$ cat src/rtl/uart_pkg.sv
// Shared UART definitions: autobaud states and
// sync-character framing constants.
package uart_pkg;

    typedef enum logic [1:0] {
        IDLE,
        WAIT_IDLE,
        WAIT_START,
        MEASURE
    } autobaud_state_t;

    localparam logic [7:0] AUTOBAUD_SYNC_CHAR = 8'h55;
    localparam int AUTOBAUD_TOL_SHIFT = 2;
    localparam int AUTOBAUD_EDGES = 9;

endpackage

$ cat src/rtl/uart_autobaud_if.sv
// Control/result bundle between the autobaud
// detector and whoever arms it and consumes CLK_DIV.
interface uart_autobaud_if #(
    parameter int CNT_W = 32
);

    logic             start_i;
    logic [CNT_W-1:0] clk_div_o;
    logic             valid_o;
    logic             err_o;
    logic             busy_o;

    modport master (
        output start_i,
        input  clk_div_o,
        input  valid_o,
        input  err_o,
        input  busy_o
    );

    modport slave (
        input  start_i,
        output clk_div_o,
        output valid_o,
        output err_o,
        output busy_o
    );

endinterface

$ cat src/rtl/uart_rx_sync.sv
// Two-flop synchronizer for the UART rx pin with
// rise/fall pulses; idles high out of reset.
module uart_rx_sync (
    input  logic clk,
    input  logic rstn_i,
    input  logic rx_i,
    output logic rx_s,
    output logic rise,
    output logic fall
);

    logic rx_q1;
    logic rx_prev;

    always_ff @(posedge clk) begin
        if (!rstn_i) begin
            rx_q1   <= 1'b1;
            rx_s    <= 1'b1;
            rx_prev <= 1'b1;
        end else begin
            rx_q1   <= rx_i;
            rx_s    <= rx_q1;
            rx_prev <= rx_s;
        end
    end

    assign rise = rx_s & ~rx_prev;
    assign fall = ~rx_s & rx_prev;

endmodule

$ cat src/rtl/uart_autobaud.sv
// Measures the bit period of a 0x55 sync character and
// produces a CLK_DIV value (clk cycles per bit).
module uart_autobaud
    import uart_pkg::*;
#(
    parameter int CNT_W   = 32,
    parameter int MIN_BIT = 16
) (
    input  logic            clk,
    input  logic            rstn_i,
    input  logic            rx_i,
    uart_autobaud_if.slave  ab
);

    localparam logic [CNT_W-1:0] MIN_W = CNT_W'(MIN_BIT);
    localparam int TW = CNT_W + 3;

    logic rx_s;
    logic rise;
    logic fall;
    logic edge_s;

    uart_rx_sync u_sync (
        .clk    (clk),
        .rstn_i (rstn_i),
        .rx_i   (rx_i),
        .rx_s   (rx_s),
        .rise   (rise),
        .fall   (fall)
    );

    assign edge_s = rise | fall;

    autobaud_state_t state_q, state_d;

    logic [CNT_W-1:0] idle_q, idle_d;
    logic [CNT_W-1:0] seg_q, seg_d;
    logic [TW-1:0]    tot_q, tot_d;
    logic [CNT_W-1:0] l0_q, l0_d;
    logic [TW-1:0]    t_q, t_d;
    logic [3:0]       idx_q, idx_d;
    logic [CNT_W-1:0] div_q, div_d;
    logic             valid_q, valid_d;
    logic             err_q, err_d;

    logic [CNT_W-1:0] seg_inc;
    logic [TW-1:0]    tot_inc;
    logic [CNT_W-1:0] diff;
    logic [CNT_W-1:0] tol;
    logic [TW:0]      t_round;
    logic [CNT_W-1:0] div_res;
    logic             fail;
    logic             done;

    assign seg_inc = seg_q + 1'b1;
    assign tot_inc = tot_q + 1'b1;
    assign diff    = (seg_inc >= l0_q) ? seg_inc - l0_q
                                       : l0_q - seg_inc;
    assign tol     = l0_q >> AUTOBAUD_TOL_SHIFT;
    // Round-to-nearest of T/8; T spans exactly eight bit times.
    assign t_round = {1'b0, t_q} + (TW + 1)'(4);
    assign div_res = CNT_W'(t_round >> 3);

    always_ff @(posedge clk) begin
        if (!rstn_i) begin
            state_q <= IDLE;
            idle_q  <= '0;
            seg_q   <= '0;
            tot_q   <= '0;
            l0_q    <= '0;
            t_q     <= '0;
            idx_q   <= '0;
            div_q   <= '1;
            valid_q <= 1'b0;
            err_q   <= 1'b0;
        end else begin
            state_q <= state_d;
            idle_q  <= idle_d;
            seg_q   <= seg_d;
            tot_q   <= tot_d;
            l0_q    <= l0_d;
            t_q     <= t_d;
            idx_q   <= idx_d;
            div_q   <= div_d;
            valid_q <= valid_d;
            err_q   <= err_d;
        end
    end

    always_comb begin
        state_d = state_q;
        idle_d  = idle_q;
        seg_d   = seg_q;
        tot_d   = tot_q;
        l0_d    = l0_q;
        t_d     = t_q;
        idx_d   = idx_q;
        div_d   = div_q;
        valid_d = 1'b0;
        err_d   = 1'b0;
        fail    = 1'b0;
        done    = 1'b0;

        unique case (state_q)
            IDLE: begin
                if (ab.start_i) begin
                    state_d = WAIT_IDLE;
                    idle_d  = '0;
                end
            end
            WAIT_IDLE: begin
                if (!rx_s) begin
                    idle_d = '0;
                end else if (idle_q == MIN_W - 1'b1) begin
                    state_d = WAIT_START;
                end else begin
                    idle_d = idle_q + 1'b1;
                end
            end
            WAIT_START: begin
                if (fall) begin
                    state_d = MEASURE;
                    seg_d   = '0;
                    tot_d   = '0;
                    idx_d   = '0;
                end
            end
            MEASURE: begin
                seg_d = seg_inc;
                tot_d = tot_inc;
                if ((&seg_q) || (&tot_q)) begin
                    fail = 1'b1;
                end else if (edge_s) begin
                    seg_d = '0;
                    idx_d = idx_q + 1'b1;
                    if (idx_q == 4'd0) begin
                        l0_d = seg_inc;
                        fail = (seg_inc < MIN_W);
                    end else begin
                        fail = (diff > tol);
                    end
                    if (idx_q == 4'(AUTOBAUD_EDGES - 2)) begin
                        t_d = tot_inc;
                    end
                    if (idx_q == 4'(AUTOBAUD_EDGES - 1) && !fail) begin
                        if (div_res < MIN_W) begin
                            fail = 1'b1;
                        end else begin
                            done = 1'b1;
                        end
                    end
                end
                if (fail) begin
                    err_d   = 1'b1;
                    state_d = IDLE;
                end else if (done) begin
                    valid_d = 1'b1;
                    div_d   = div_res;
                    state_d = IDLE;
                end
            end
            default: state_d = IDLE;
        endcase
    end

    assign ab.clk_div_o = div_q;
    assign ab.valid_o   = valid_q;
    assign ab.err_o     = err_q;
    assign ab.busy_o    = (state_q != IDLE);

endmodule

$ cat src/flat_wrapper.sv
// flat-port wrapper written by rule: the top's interface ports become plain ports
module uart_autobaud_flat import uart_pkg::*;
#(
    parameter int CNT_W   = 32,
    parameter int MIN_BIT = 16
)
  (clk, rstn_i, rx_i, ab_start_i, ab_clk_div_o, ab_valid_o, ab_err_o, ab_busy_o);
  uart_autobaud_if #(.CNT_W(CNT_W)) ab_i ();
  input  logic clk;
  input  logic rstn_i;
  input  logic rx_i;
  input wire logic [$bits(ab_i.start_i)-1:0] ab_start_i;
  output wire logic [$bits(ab_i.clk_div_o)-1:0] ab_clk_div_o;
  output wire logic [$bits(ab_i.valid_o)-1:0] ab_valid_o;
  output wire logic [$bits(ab_i.err_o)-1:0] ab_err_o;
  output wire logic [$bits(ab_i.busy_o)-1:0] ab_busy_o;
  assign ab_i.start_i = ab_start_i;
  assign ab_clk_div_o = ab_i.clk_div_o;
  assign ab_valid_o = ab_i.valid_o;
  assign ab_err_o = ab_i.err_o;
  assign ab_busy_o = ab_i.busy_o;
  uart_autobaud #(.CNT_W(CNT_W), .MIN_BIT(MIN_BIT)) u_core (.clk(clk), .rstn_i(rstn_i), .rx_i(rx_i), .ab(ab_i));
endmodule
$ cat config.mk
export PLATFORM = asap7
export DESIGN_NAME = uart_autobaud_flat
export DESIGN_NICKNAME = d
export VERILOG_FILES = /design/src/rtl/uart_pkg.sv /design/src/rtl/uart_autobaud_if.sv /design/src/rtl/uart_rx_sync.sv /design/src/rtl/uart_autobaud.sv /design/src/flat_wrapper.sv
export SDC_FILE = /design/constraint.sdc
export NUM_CORES = 1
export LEC_CHECK = 0
export BUFFER_PORTS_ARGS = -buffer_cell BUFx2_ASAP7_75t_R
export CORE_MARGIN = 1
export CORE_UTILIZATION = 40
export CORNER = WC
export DETAILED_ROUTE_END_ITERATION = 10
export PLACE_DENSITY = 0.63
export SLEW_MARGIN = 20
export SYNTH_ARGS = -nofsm -noshare
export SYNTH_HDL_FRONTEND = slang
export SYNTH_SLANG_ARGS = --single-unit
$ cat constraint.sdc
# times in ps, capacitances in fF
create_clock -name clk -period 1280 [get_ports clk]
set_input_delay 128 -clock clk [delete_from_list [all_inputs] [get_ports clk]]
set_output_delay 128 -clock clk [all_outputs]
set_load 2 [all_outputs]
; Word-level counts from Yosys, hierarchy flattened
; Cells that the tools add are included.
[classes]
addsub = 7
order_cmp = 4
n_eq_ne = 14
n_mux = 38
bitwise_logic = 9
reduce_logical = 19
[op_table]
columns = operator, count
row1 = two-way mux 32 bit, 7
row2 = case mux 32 bit (2 select lines), 2
row3 = case mux 35 bit (2 select lines), 1
row4 = adder 32 x 1 -> 32 bit (second input constant), 2
row5 = less-than comparator 32 x 5 -> 1 bit (second input constant), 2
row6 = subtractor 32 bit, 2
row7 = adder 35 x 1 -> 35 bit (second input constant), 1
row8 = adder 35 x 3 -> 35 bit (second input constant), 1
row9 = two-way mux 35 bit, 1
row10 = AND reduction 35 bit, 1
row11 = == test 32 x 4 -> 1 bit (second input constant), 1
row12 = >= comparator 32 bit, 1
row13 = > comparator 32 x 30 -> 1 bit, 1
row14 = AND reduction 32 bit, 1
row15 = two-way mux 1 bit, 16
row16 = two-way mux 2 bit, 6
row17 = two-way mux 4 bit, 3
row18 = AND reduction 4 bit, 3
row19 = case mux 2 bit (4 select lines), 1
row20 = case mux 4 bit (2 select lines), 1
row21 = != test 2 x 1 -> 1 bit (second input constant), 3
row22 = != test 2 bit (second input constant), 3
row23 = NOT 1 bit, 6
row24 = AND reduction 3 bit, 2
row25 = other kinds (18), 23
[word_totals]
reg_bits = 209
in_bits = 4
out_inout_bits = 35
wordCells = 104

; Depth between registers and ports, before layout
; Gate-level depths: netlist of run 1.
[logic_depth]
word_depth = 17
mapped_depth = 25
mapped_depth_nobuf = 20

; Modules after synthesis
; A second synthesis of run 1 with hierarchy kept.
[hier_totals]
hier_cells = 2315
hier_area_um2 = 275.824
[modules_own_cells]
columns = module, n_inst, cells_each, area_each_um2, seq_area_each_um2
row1 = uart_autobaud, 1, 2305, 274.264, 59.486
row2 = uart_rx_sync, 1, 10, 1.560, 0.875

; Worst setup path after synthesis of run 1
; Ideal clock, no wire load.
[synth_timing]
kind = flip-flop to flip-flop
from = register u_core.seg_q[8]
to = register u_core.div_q[0], in the netlist u_core.ab.clk_div_o[0]
setup_time_ps = 28.2
arrival_time_ps = 1294.8
required_ps = 1251.8
setup_slack_ps = -43.1
stages_incl_launch_ff = 24
n_path_buf = 6
synth_period_minus_slack_ps = 1323.1
path_cell_list = DFFHQNx1 BUFx2 OR5x1 BUFx2 NOR3x1 XNOR2x2 XNOR2x2 AND2x2 AO221x1 AO32x1 NAND2x1 BUFx2 BUFx2 AOI21x1 OR4x1 OR4x1 OR4x1 OR4x1 OR4x1 AO21x1 BUFx3 AOI21x1 BUFx3 OA21x2
[synth_via]
elab_chain_len = 16
word_cells_on_any_way = 26
classes_between = add/sub (3) / order compare (3) / mux (14) / bitwise (1) / reduce/logical (5)
[synth_rtl]
columns = item, line
row1 = from (decl), uart_autobaud.sv:37  ; logic [CNT_W-1:0] seg_q, seg_d;
row2 = from (signal assigned), uart_autobaud.sv:79  ; seg_q <= seg_d;
row3 = adder 32 x 1 -> 32 bit, uart_autobaud.sv:55  ; assign seg_inc = seg_q + 1'b1;
row4 = "subtractor 32 bit, or another cell as far along", uart_autobaud.sv:58  ; : l0_q - seg_inc;
row5 = two-way mux 32 bit, uart_autobaud.sv:57  ; assign diff = (seg_inc >= l0_q) ? seg_inc - l0_q
row6 = > comparator 32 x 30 -> 1 bit, uart_autobaud.sv:140  ; fail = (diff > tol);
row7 = two-way mux 1 bit, uart_autobaud.sv:136  ; if (idx_q == 4'd0) begin
row8 = two-way mux 1 bit, uart_autobaud.sv:133  ; end else if (edge_s) begin
row9 = two-way mux 1 bit, uart_autobaud.sv:131  ; if ((&seg_q) || (&tot_q)) begin
row10 = two-way mux 1 bit, uart_autobaud.sv:104  ; unique case (state_q)
row11 = zero test 1 bit, uart_autobaud.sv:145  ; if (idx_q == 4'(AUTOBAUD_EDGES - 1) && !fail) begin
row12 = logical AND 1 bit, uart_autobaud.sv:145
row13 = two-way mux 1 bit, uart_autobaud.sv:145
row14 = two-way mux 1 bit, uart_autobaud.sv:133
row15 = two-way mux 1 bit, uart_autobaud.sv:131
row16 = two-way mux 1 bit, uart_autobaud.sv:104
row17 = NOT 1 bit (no source line), n/a
row18 = AND reduction 3 bit (no source line) *, n/a
row19 = to (signal assigned), uart_autobaud.sv:84  ; div_q <= div_d;
row20 = to (decl), uart_autobaud.sv:42  ; logic [CNT_W-1:0] div_q, div_d;
; Mark *: on every way between the ends. The rest lies on a longest branch, timed or not. The select of a mux whose other input is x is not followed.
; A chain may end at the register's enable or synchronous reset.

; Final worst setup path of run 1
[layout_timing]
from = register u_core.seg_q[13]
to = register u_core.div_q[23], in the netlist u_core.ab.clk_div_o[23]
; The elaborated chain is that of the path after synthesis.

==> results of run 1 <==
[kinds of logic (layout without fill, tap and decap cells)]
kind of cell / after synthesis / in the layout / synth area share, %
buffers and inverters: 397 / 389 / 8.743
AOI/OAI and AO/OA: 745 / 746 / 32.04
and+or+nand+nor: 921 / 922 / 30.66
adders and majority gates: 22 / 22 / 1.073
xor gates and xnor gates: 108 / 108 / 6.128
DFF: 207 / 207 / 21.36
[worst max path at each step]
stage	start	end
after CTS	u_core.seg_q[4]	u_core.ab.clk_div_o[21]
after global routing	u_core.seg_q[1]	u_core.ab.clk_div_o[24]
after floorplan	u_core.seg_q[9]	u_core.ab.clk_div_o[0]
final	u_core.seg_q[13]	u_core.ab.clk_div_o[23]
after global placement	u_core.seg_q[6]	u_core.ab.clk_div_o[22]
after detailed placement	u_core.seg_q[6]	u_core.ab.clk_div_o[27]
[routing by layer]
metal / up-vias / GRT usage, % / part of all wire, %
M3: 1251 / 18.82 / 49
M2: 12340 / 22.61 / 40
M6: 0 / 0 / 0
M1: 8596 / - / -
M5: 0 / 1.023 / 1.1
M7: - / 0 / 0
M4: 60 / 1.599 / 9.2
[layout make-up]
cell class                      count  share of cell area, %
Inverter                          158                  2.323
Clock buffer                       20                  1.922
Tap cell                          246                  2.406
Multi-Input combinational cell   1798                  66.75
Timing Repair Buffer              205                  5.918
Clock inverter                      6                 0.4304
Sequential cell                   207                  20.25
[layout by cell type, fill, tap and decap left out, types with 7 or more instances in the layout]
cell type	count
BUFx6f	17
BUFx3	16
OR4x1	71
OAI21x1	71
AND2x2	110
AO32x1	49
AO31x2	7
NOR2x1	77
DFFHQNx1	207
AOI22x1	13
OA31x2	15
OR5x1	30
BUFx2	161
OA21x2	160
INVx1	157
NAND3x1	24
AND5x1	19
AOI21x1	34
AOI211x1	19
AO21x1	182
MAJx2	20
AOI221x1	9
OR3x1	127
NAND2x1	217
AND4x1	44
AO211x2	44
BUFx16f	12
XNOR2x2	75
AO22x1	15
XOR2x2	33
NOR3x1	12
OR2x2	72
AO221x1	25
AND3x1	101
OA211x2	81
[worst max-delay path: stages (launching register included)]
cell and delay [ps]:
DFFHQNx1 105, OR3x1 97, BUFx2 63, NOR3x1 28, AO21x1 71, AO211x2 73, AND2x4 38, AND2x4 30
AO222x2 50, AOI211x1 37, BUFx6f 42, BUFx10 42, AND5x1 41, OR4x1 63, OR4x1 62, OR4x1 61
OR4x1 61, OR4x1 65, AO21x2 51, AOI21x1 50, BUFx3 54, OA21x2 35
[sequential cells by signal, summed over array words and instances, names as in the netlist]
| name | count |
|---|---|
| u_core.idx_q | 4 |
| u_core.seg_q | 32 |
| u_core.ab.valid_o | 1 |
| u_core.l0_q | 32 |
| u_core.idle_q | 32 |
| u_core.tot_q | 35 |
| u_core.state_q | 2 |
| u_core.u_sync.rx_prev | 1 |
| u_core.u_sync.rx_s | 1 |
| u_core.ab.clk_div_o | 32 |
| u_core.ab.err_o | 1 |
| u_core.u_sync.rx_q1 | 1 |
| u_core.t_q | 33 |
[timing repair]
action | 4_1_cts | 5_1_grt
cloned | 0 | 6
setup buffers | 0 | 20
pin swaps | 0 | 31
endpoints found under the setup margin | 1 | 35
gates resized for setup | 1 | 45
[report_power, final]
part / total, mW / switching (mW) / internal, mW
registers: 0.152 / 0.000312 / 0.151
logic: 0.0117 / 0.00507 / 0.00259
clock network: 0.138 / 0.0609 / 0.0772
[metrics by stage]
step	power, mW	hold WS, ps
floorplan	0.1677	67.36
global placement	0.1685	72.10
detailed placement	0.1685	69.01
CTS	0.3039	32.28
global route	0.3094	31.43
finish	0.3020	39.78
==> flow_summary_export.csv, run 1 <==
group,metric,value,unit
floorplanning,die_area,816.9,µm²
routing,drcViolationCount,0,
yosys,ys.flop_type,"DFFHQNx1",
sta,fin_ws,23.12,ps
critical_path,arrival,1356,ps
finish,fin_util,42.49,%
grt,gr-usage-all-layers,9.118,%
yosys,netlist_top_cells_area,"DFFHQNx1 21%, NAND2x1 6.7%, OA21x2 5.8%",
routing,vias,22240,
routing,wl,6595,µm
finish,layout-drive-gt1-share,36.88,%
sta,fin_crit_sh,98.19,%
clocking,clk_path_buf_depth,3,
min_path,worstHoldEndpoint,"u_core.u_sync.rx_q1",
pwr,vdd.ir_drop.worst,1435,µV
pwr,leakage,4747,nW
min_path,hp-start,"rx_i",
finish,final_nets,2391,
yosys,synthMostInstantiatedCell,"BUFx2",
critical_path,reg2reg_depth,21,
critical_path,cp-start-kind,"register",
place,place_area,286.9,µm²
critical_path,reg2reg_slack,23,ps
sta,tns,0,ps
floorplanning,std_cell_rows,98,
routing,dr.first_iter.drc_count,593,
yosys,async_flop_share,0,%
critical_path,critical_path.max_fanout,16,
yosys,yosysSeqAreaShare,21.36,%
sta,worstMarginPinSlew,227.4,ps
finish,final_area,298.1,µm²
floorplanning,die_w,28.58,µm
yosys,syn_nets,2406,
place,placedCellCount,2586,
yosys,synth_largest_area_cell,"DFFHQNx1",
clocking,clock_latency,125,ps
sta,fmax,0.7956,GHz
clocking,path_clk_slew,21,ps
floorplanning,pin_count,39,
yosys,synthCells,2400,
sta,final.min_clock_period,1257,ps
finish,multi_input_area,199.0,µm²
sta,timing.final.max_slew_violations,0,
finish,final_cells,2640,
clocking,clkSinkCount,207,
run,maxCapViolCount,0,
yosys,yosysUniqueCellTypes,45,
finish,area_growth,5.463,%
clocking,cts_tree,"built",
routing,drtAntennaViolNets,0,
floorplanning,core_area,701.6,µm²
routing,m4WireLength,609,µm
place,place_ws,0.6923,ps
grt,grt-ovfl-total,0,
floorplanning,start_util,40.29,%
clocking,htreeDepth,1,
clocking,cts_buffers,15,
critical_path,required,1379,ps
routing,dr.pass1.iters,5,
yosys,synth_area,282.6,µm²
grt,grt_max_degree,69,
yosys,synth_common_cells,"222 x BUFx2, 218 x NAND2x1, 207 x DFFHQNx1",
routing,wl_per_cell,2.498,µm
routing,m2Wirelength,2646,µm
yosys,ys.warnings.count,1,
pwr,p_per_area,1013,mW/mm²
place,port_buffers,38,
routing,wl_m3,3264,µm
finish,fillers,3446,
sta,relSlewSlack,28.93,%
yosys,ys_ff_latch,207,
place,routabilityCongestion,0.6014,
yosys,synth_top_area_share,21.36,%
critical_path,critPathKind,"register to register",
clocking,cts-root-buf,"BUFx8",
finish,diodes,0,
critical_path,rr_endpoint,"u_core.ab.clk_div_o[23]",
floorplanning,die_y,28.58,µm
critical_path,timing.rr.start,"u_core.seg_q[13]",
place,place_hpwl,4965,µm
sta,setup_viol,0,
min_path,hold_class,"input port to register",
grt,grt_pass1_wl,9998,µm
routing,viasPerCell,8.426,
min_path,hold_depth,2,
clocking,hold_buffers,0,
sta,final-hold-violation-count,0,
critical_path,critical_path.endpoint_type,"register",
yosys,synth_area_per_cell,0.1178,µm²
grt,grt_pass1_vias,19240,
finish,regArea,60.36,µm²
sta,finalClockSkew,11.39,ps
outcome,status,"complete, no violations",
No activity file was read; power rests on OpenSTA's default activity.
==> run 2: changes to the inputs <==
- ABC_AREA: unset -> 1
- CORE_MARGIN: 1 -> unset
==> flow_summary_export.csv, run 2 <==
group,metric,value,unit
yosys,ys.warnings.count,1,
yosys,async_flop_share,0,%
yosys,synth_area,283.6,µm²
clocking,cts_tree,"built",
finish,area_growth,7.003,%
sta,relSlewSlack,26.49,%
finish,layout-drive-gt1-share,24.92,%
finish,layout_common_cells,"431 x INVx1, 286 x NAND2x1, 256 x AOI21x1",
pwr,p_per_area,1926,mW/mm²
floorplanning,std_cell_rows,98,
clocking,path_clk_slew,24,ps
sta,fin_crit_sh,96.89,%
critical_path,reg2reg_slack,40,ps
grt,grt_max_degree,79,
place,routabilityCongestion,0.6321,
yosys,yosysSeqAreaShare,21.29,%
yosys,synth_largest_area_cell,"DFFHQNx1",
routing,drtAntennaViolNets,0,
yosys,synth_area_per_cell,0.1113,µm²
place,place_hpwl,5036,µm
sta,setup_viol,0,
critical_path,critPathMaxStageDelay,94,ps
sta,timing.final.max_slew_violations,0,
outcome,status,"complete, no violations",
finish,largest_register_ffs,35,
routing,drcViolationCount,0,
sta,finalClockSkew,10.91,ps
critical_path,arrival,1330,ps
routing,wl_per_cell,2.128,µm
place,port_buffers,38,
clocking,htreeDepth,1,
finish,regMostFlops,"u_core.tot_q",
grt,grt-busiest-layer,"M2",
finish,diodes,0,
critical_path,critical_path.endpoint_type,"register",
min_path,worstHoldEndpoint,"u_core.u_sync.rx_q1",
critical_path,critical_path.max_fanout,11,
routing,viasPerCell,7.241,
floorplanning,core_area,703.0,µm²
sta,tns,0,ps
critical_path,cp-start-kind,"register",
critical_path,critPathSlowestCell,"DFFHQNx1",
yosys,netlist_top_cells_area,"DFFHQNx1 21%, AOI21x1 11%, OAI21x1 9.4%",
clocking,clk_path_buf_depth,3,
critical_path,critPathKind,"register to register",
pwr,vdd.ir_drop.worst,1007,µV
clocking,cts_buffers,13,
critical_path,cp_common_cell,"NAND2x1",
yosys,synth_common_cells,"439 x INVx1, 296 x NAND2x1, 256 x AOI21x1",
sta,worstMarginPinSlew,235.2,ps
clocking,clock_latency,114,ps
clocking,clkSinkCount,207,
grt,m2_usage,22.18,%
routing,wl,6125,µm
place,placedCellCount,2784,
sta,fmax,0.8063,GHz
min_path,hp-start,"rx_i",
floorplanning,die_w,28.63,µm
finish,final_common_cell,"INVx1",
yosys,ys.flop_type,"DFFHQNx1",
pwr,leakage,4388,nW
yosys,yosysUniqueCellTypes,37,
grt,grt_util_m4,1.087,%
grt,grt-ovfl-total,0,
critical_path,reg2reg_depth,34,
yosys,synthMostInstantiatedCell,"INVx1",
sta,hold_ws,52.10,ps
run,maxCapViolCount,0,
floorplanning,start_util,40.34,%
finish,final_area,303.4,µm²
finish,final_cells,2878,
pwr,p_total,0.5843,mW
yosys,syn_nets,2554,
finish,final_nets,2632,
grt,gr-usage-all-layers,8.736,%
min_path,hold_class,"input port to register",
floorplanning,die_area,819.4,µm²
critical_path,timing.rr.start,"u_core.seg_q[7]",
grt,grt_pass1_vias,18810,
yosys,ys_ff_latch,207,
critical_path,rr_endpoint,"u_core.ab.clk_div_o[30]",
place,place_area,289.7,µm²
grt,use_m3,17.91,%
min_path,hold_depth,2,
finish,top_regs,"u_core.tot_q x35, u_core.t_q x33",
floorplanning,pin_count,39,
grt,grt_pass1_wl,9548,µm
routing,vias,20840,
critical_path,required,1370,ps
floorplanning,die_y,28.63,µm
sta,final-hold-violation-count,0,
routing,dr.first_iter.drc_count,301,
yosys,synthCells,2548,
routing,dr.pass1.iters,5,
sta,final.min_clock_period,1240,ps
yosys,synth_top_area_share,21.29,%
clocking,cts-root-buf,"BUFx8",
run 2: metal layers:
layer | part of all wire (%) | wire, µm | vias to the layer above
M1 | - | - | 8348
M2 | 42 | 2583 | 11460
M3 | 49 | 2994 | 967
M4 | 7.6 | 468 | 69
M5 | 1.3 | 78 | 0
M6 | 0 | 0 | 0
M7 | 0 | 0 | -
run 2: where the power goes:
part / total, mW / switching [mW] / leakage, nW / internal [mW]
Combinational: 0.311 / 0.191 / 3730 / 0.116
Clock: 0.118 / 0.0531 / 110 / 0.0651
Sequential: 0.155 / 0.00162 / 548 / 0.153
run 2: logic make-up after synthesis:
group	share of synthesized area (%)
AND/OR/NAND/NOR	31.90
AO/OA/AOI/OAI	30.39
buffers and inverters	11.50
flip-flops	21.29
XOR/XNOR	4.638
adder cells (fa/ha/maj)	0.2828
run 2: stage by stage:
| step | setup slack, ps | utilization (%) |
|---|---|---|
| after CTS | 0.9356 | 42.21 |
| after global placement | -36.22 | 41.20 |
| after detailed placement | -55.97 | 41.20 |
| final | 39.82 | 43.16 |
| after global routing | -3.620 | 43.16 |
| after floorplan | 28.26 | - |
run 2: layout make-up:
cell class | instances | area, µm²
multi-input combinational | 1733 | 192.0
fill | 3467 | 399.6
clock buffer | 19 | 5.030
timing repair buffer | 223 | 18.71
clock inverter | 2 | 0.1895
inverter | 447 | 19.89
tap | 246 | 7.173
sequential | 207 | 60.36
timing repair inverter | 1 | 0.1166
run 2: worst max-delay path: cells and delay by family, from the launching register on:
kind	cells	cell delay (ps)
AND/OR/NAND/NOR	19	564
buffers and inverters	8	276
AO/OA/AOI/OAI	7	263
flip-flops	1	94
run 2: how the worst max path moves through the flow:
stage               cells past startpoint            start                 endpoint  slack, ps
finish                                 34  u_core.seg_q[7]  u_core.ab.clk_div_o[30]         40
global route                           35  u_core.seg_q[0]  u_core.ab.clk_div_o[30]         -4
CTS                                    31  u_core.seg_q[8]   u_core.ab.clk_div_o[4]        0.9
detailed placement                     31  u_core.seg_q[1]  u_core.ab.clk_div_o[22]        -56
global placement                       30  u_core.seg_q[0]   u_core.ab.clk_div_o[6]        -36
floorplan                              32  u_core.seg_q[4]  u_core.ab.clk_div_o[24]         28
run 2: what timing repair did:
action / 4_1_cts / 5_1_grt
pin swaps: 9 / 44
hold buffers: 0 / 0
endpoints found under the setup margin: 32 / 33
setup buffers: 13 / 54
gates cloned: 0 / 2
gates resized for setup: 18 / 43
==> run 3: changes to the inputs <==
- RECOVER_POWER: unset -> 50
==> flow_summary_export.csv, run 3 (same netlist as run 2, synthesis figures left out) <==
group,metric,value,unit
critical_path,reg2reg_depth,34,
clocking,cts_buffers,13,
place,place_hpwl,5036,µm
critical_path,arrival,1330,ps
floorplanning,die_w,28.63,µm
critical_path,cp-start-kind,"register",
min_path,hp-start,"rx_i",
finish,fin_util,43.12,%
clocking,cts_tree,"built",
sta,finalClockSkew,10.90,ps
sta,final-hold-violation-count,0,
finish,fillers,3471,
clocking,clk_path_buf_depth,3,
routing,m2Wirelength,2581,µm
floorplanning,start_util,40.34,%
pwr,p_total,0.5843,mW
place,place_ws,-55.97,ps
grt,grt-ovfl-total,0,
floorplanning,die_y,28.63,µm
critical_path,cp_common_cell,"NAND2x1",
sta,setup_viol,0,
outcome,violations,"max-slew violations",
sta,final.min_clock_period,1240,ps
finish,area_growth,6.900,%
clocking,clkSinkCount,207,
grt,grt_max_degree,79,
finish,final_common_cell,"INVx1",
grt,grt_pass1_vias,18810,
routing,vias,20830,
routing,drcViolationCount,0,
sta,fin_ws,39.78,ps
routing,dr.first_iter.drc_count,285,
sta,timing.final.max_slew_violations,99,
finish,regMostFlops,"u_core.tot_q",
finish,layout_common_cells,"432 x INVx1, 286 x NAND2x1, 256 x AOI21x1",
min_path,hold_depth,2,
outcome,status,"finished, violations left",
routing,wl_per_cell,2.129,µm
place,placedCellCount,2784,
pwr,p_per_area,1928,mW/mm²
floorplanning,std_cell_rows,98,
critical_path,critical_path.endpoint_type,"register",
pwr,leakage,4379,nW
finish,final_cells,2878,
finish,top_regs,"u_core.tot_q x35, u_core.t_q x33",
critical_path,critPathSlowestCell,"DFFHQNx1",
finish,largest_register_ffs,35,
sta,hold_ws,52.09,ps
pwr,vdd.ir_drop.worst,1007,µV
clocking,clock_latency,114,ps
routing,m4WireLength,471,µm
floorplanning,core_area,703.0,µm²
finish,final_nets,2632,
routing,viasPerCell,7.238,
finish,diodes,0,
critical_path,required,1370,ps
clocking,htreeDepth,1,
routing,wl_m3,2996,µm
min_path,hold_class,"input port to register",
finish,layout-drive-gt1-share,24.89,%
critical_path,critPathKind,"register to register",
critical_path,critPathMaxStageDelay,94,ps
sta,worstMarginPinSlew,431.4,ps
place,port_buffers,38,
clocking,cts-root-buf,"BUFx8",
routing,drtAntennaViolNets,0,
sta,fin_crit_sh,96.89,%
critical_path,crit_start,"u_core.seg_q[7]",
routing,wl,6128,µm
place,routabilityCongestion,0.6321,
clocking,path_clk_slew,24,ps
grt,gr-usage-all-layers,8.736,%
critical_path,timing.rr.start,"u_core.seg_q[7]",
grt,grt_pass1_wl,9548,µm
run,maxCapViolCount,0,
sta,fmax,0.8063,GHz
floorplanning,pin_count,39,
sta,relSlewSlack,-34.81,%
routing,dr.pass1.iters,5,
clocking,hold_buffers,0,
floorplanning,die_area,819.4,µm²
critical_path,critical_path.max_fanout,11,
run 3: through the flow:
step | instance area (µm²) | setup TNS [ps]
floorplan | 283.6 | 0
global placement | 289.7 | -994.2
detailed placement | 289.7 | -1631
CTS | 296.8 | 0
global route | 303.1 | -23.66
finish | 303.1 | 0
run 3: critical path, delay by kind of cell, from the launching register on:
family	cells	cell delay [ps]
buffers and inverters	8	276
AOI/OAI and AO/OA	7	263
and+or+nand+nor	19	564
DFF	1	94
run 3: where the power goes:
part / internal [mW] / switching, mW / leakage [nW]
Combinational: 0.116 / 0.191 / 3720
Clock: 0.0651 / 0.0532 / 110
Sequential: 0.153 / 0.00161 / 548
run 3: final timing paths:
check                                          endpoint  slack, ps
worst max-delay path            u_core.ab.clk_div_o[30]         40
worst min-delay path                u_core.u_sync.rx_q1         52
worst max register to register  u_core.ab.clk_div_o[30]         40
worst min register to register       u_core.u_sync.rx_s         62
run 3: final cells by class:
| cell class | instances | area (µm²) | area share (%) |
|---|---|---|---|
| clock buffer | 19 | 5.030 | 1.659 |
| inverter | 447 | 19.86 | 6.551 |
| timing repair buffer | 223 | 18.44 | 6.084 |
| clock inverter | 2 | 0.1895 | 0.06252 |
| sequential | 207 | 60.36 | 19.91 |
| tap | 246 | 7.173 | 2.366 |
| multi-input combinational | 1733 | 192.0 | 63.33 |
| timing repair inverter | 1 | 0.1166 | 0.03848 |
run 3: per-layer routing:
| metal | vias up | global-route usage (%) | part of all wire [%] |
|---|---|---|---|
| M5 | 0 | 1.006 | 1.3 |
| M3 | 961 | 17.91 | 49 |
| M1 | 8348 | - | - |
| M4 | 71 | 1.087 | 7.7 |
| M6 | 0 | 0 | 0 |
| M7 | - | 0 | 0 |
| M2 | 11450 | 22.18 | 42 |
run 3: timing repair:
action / CTS / global route
endpoints found under the setup margin: 32 / 33
gates resized for setup: 18 / 43
pin swaps: 9 / 44
gates cloned: 0 / 2
setup buffers: 13 / 54
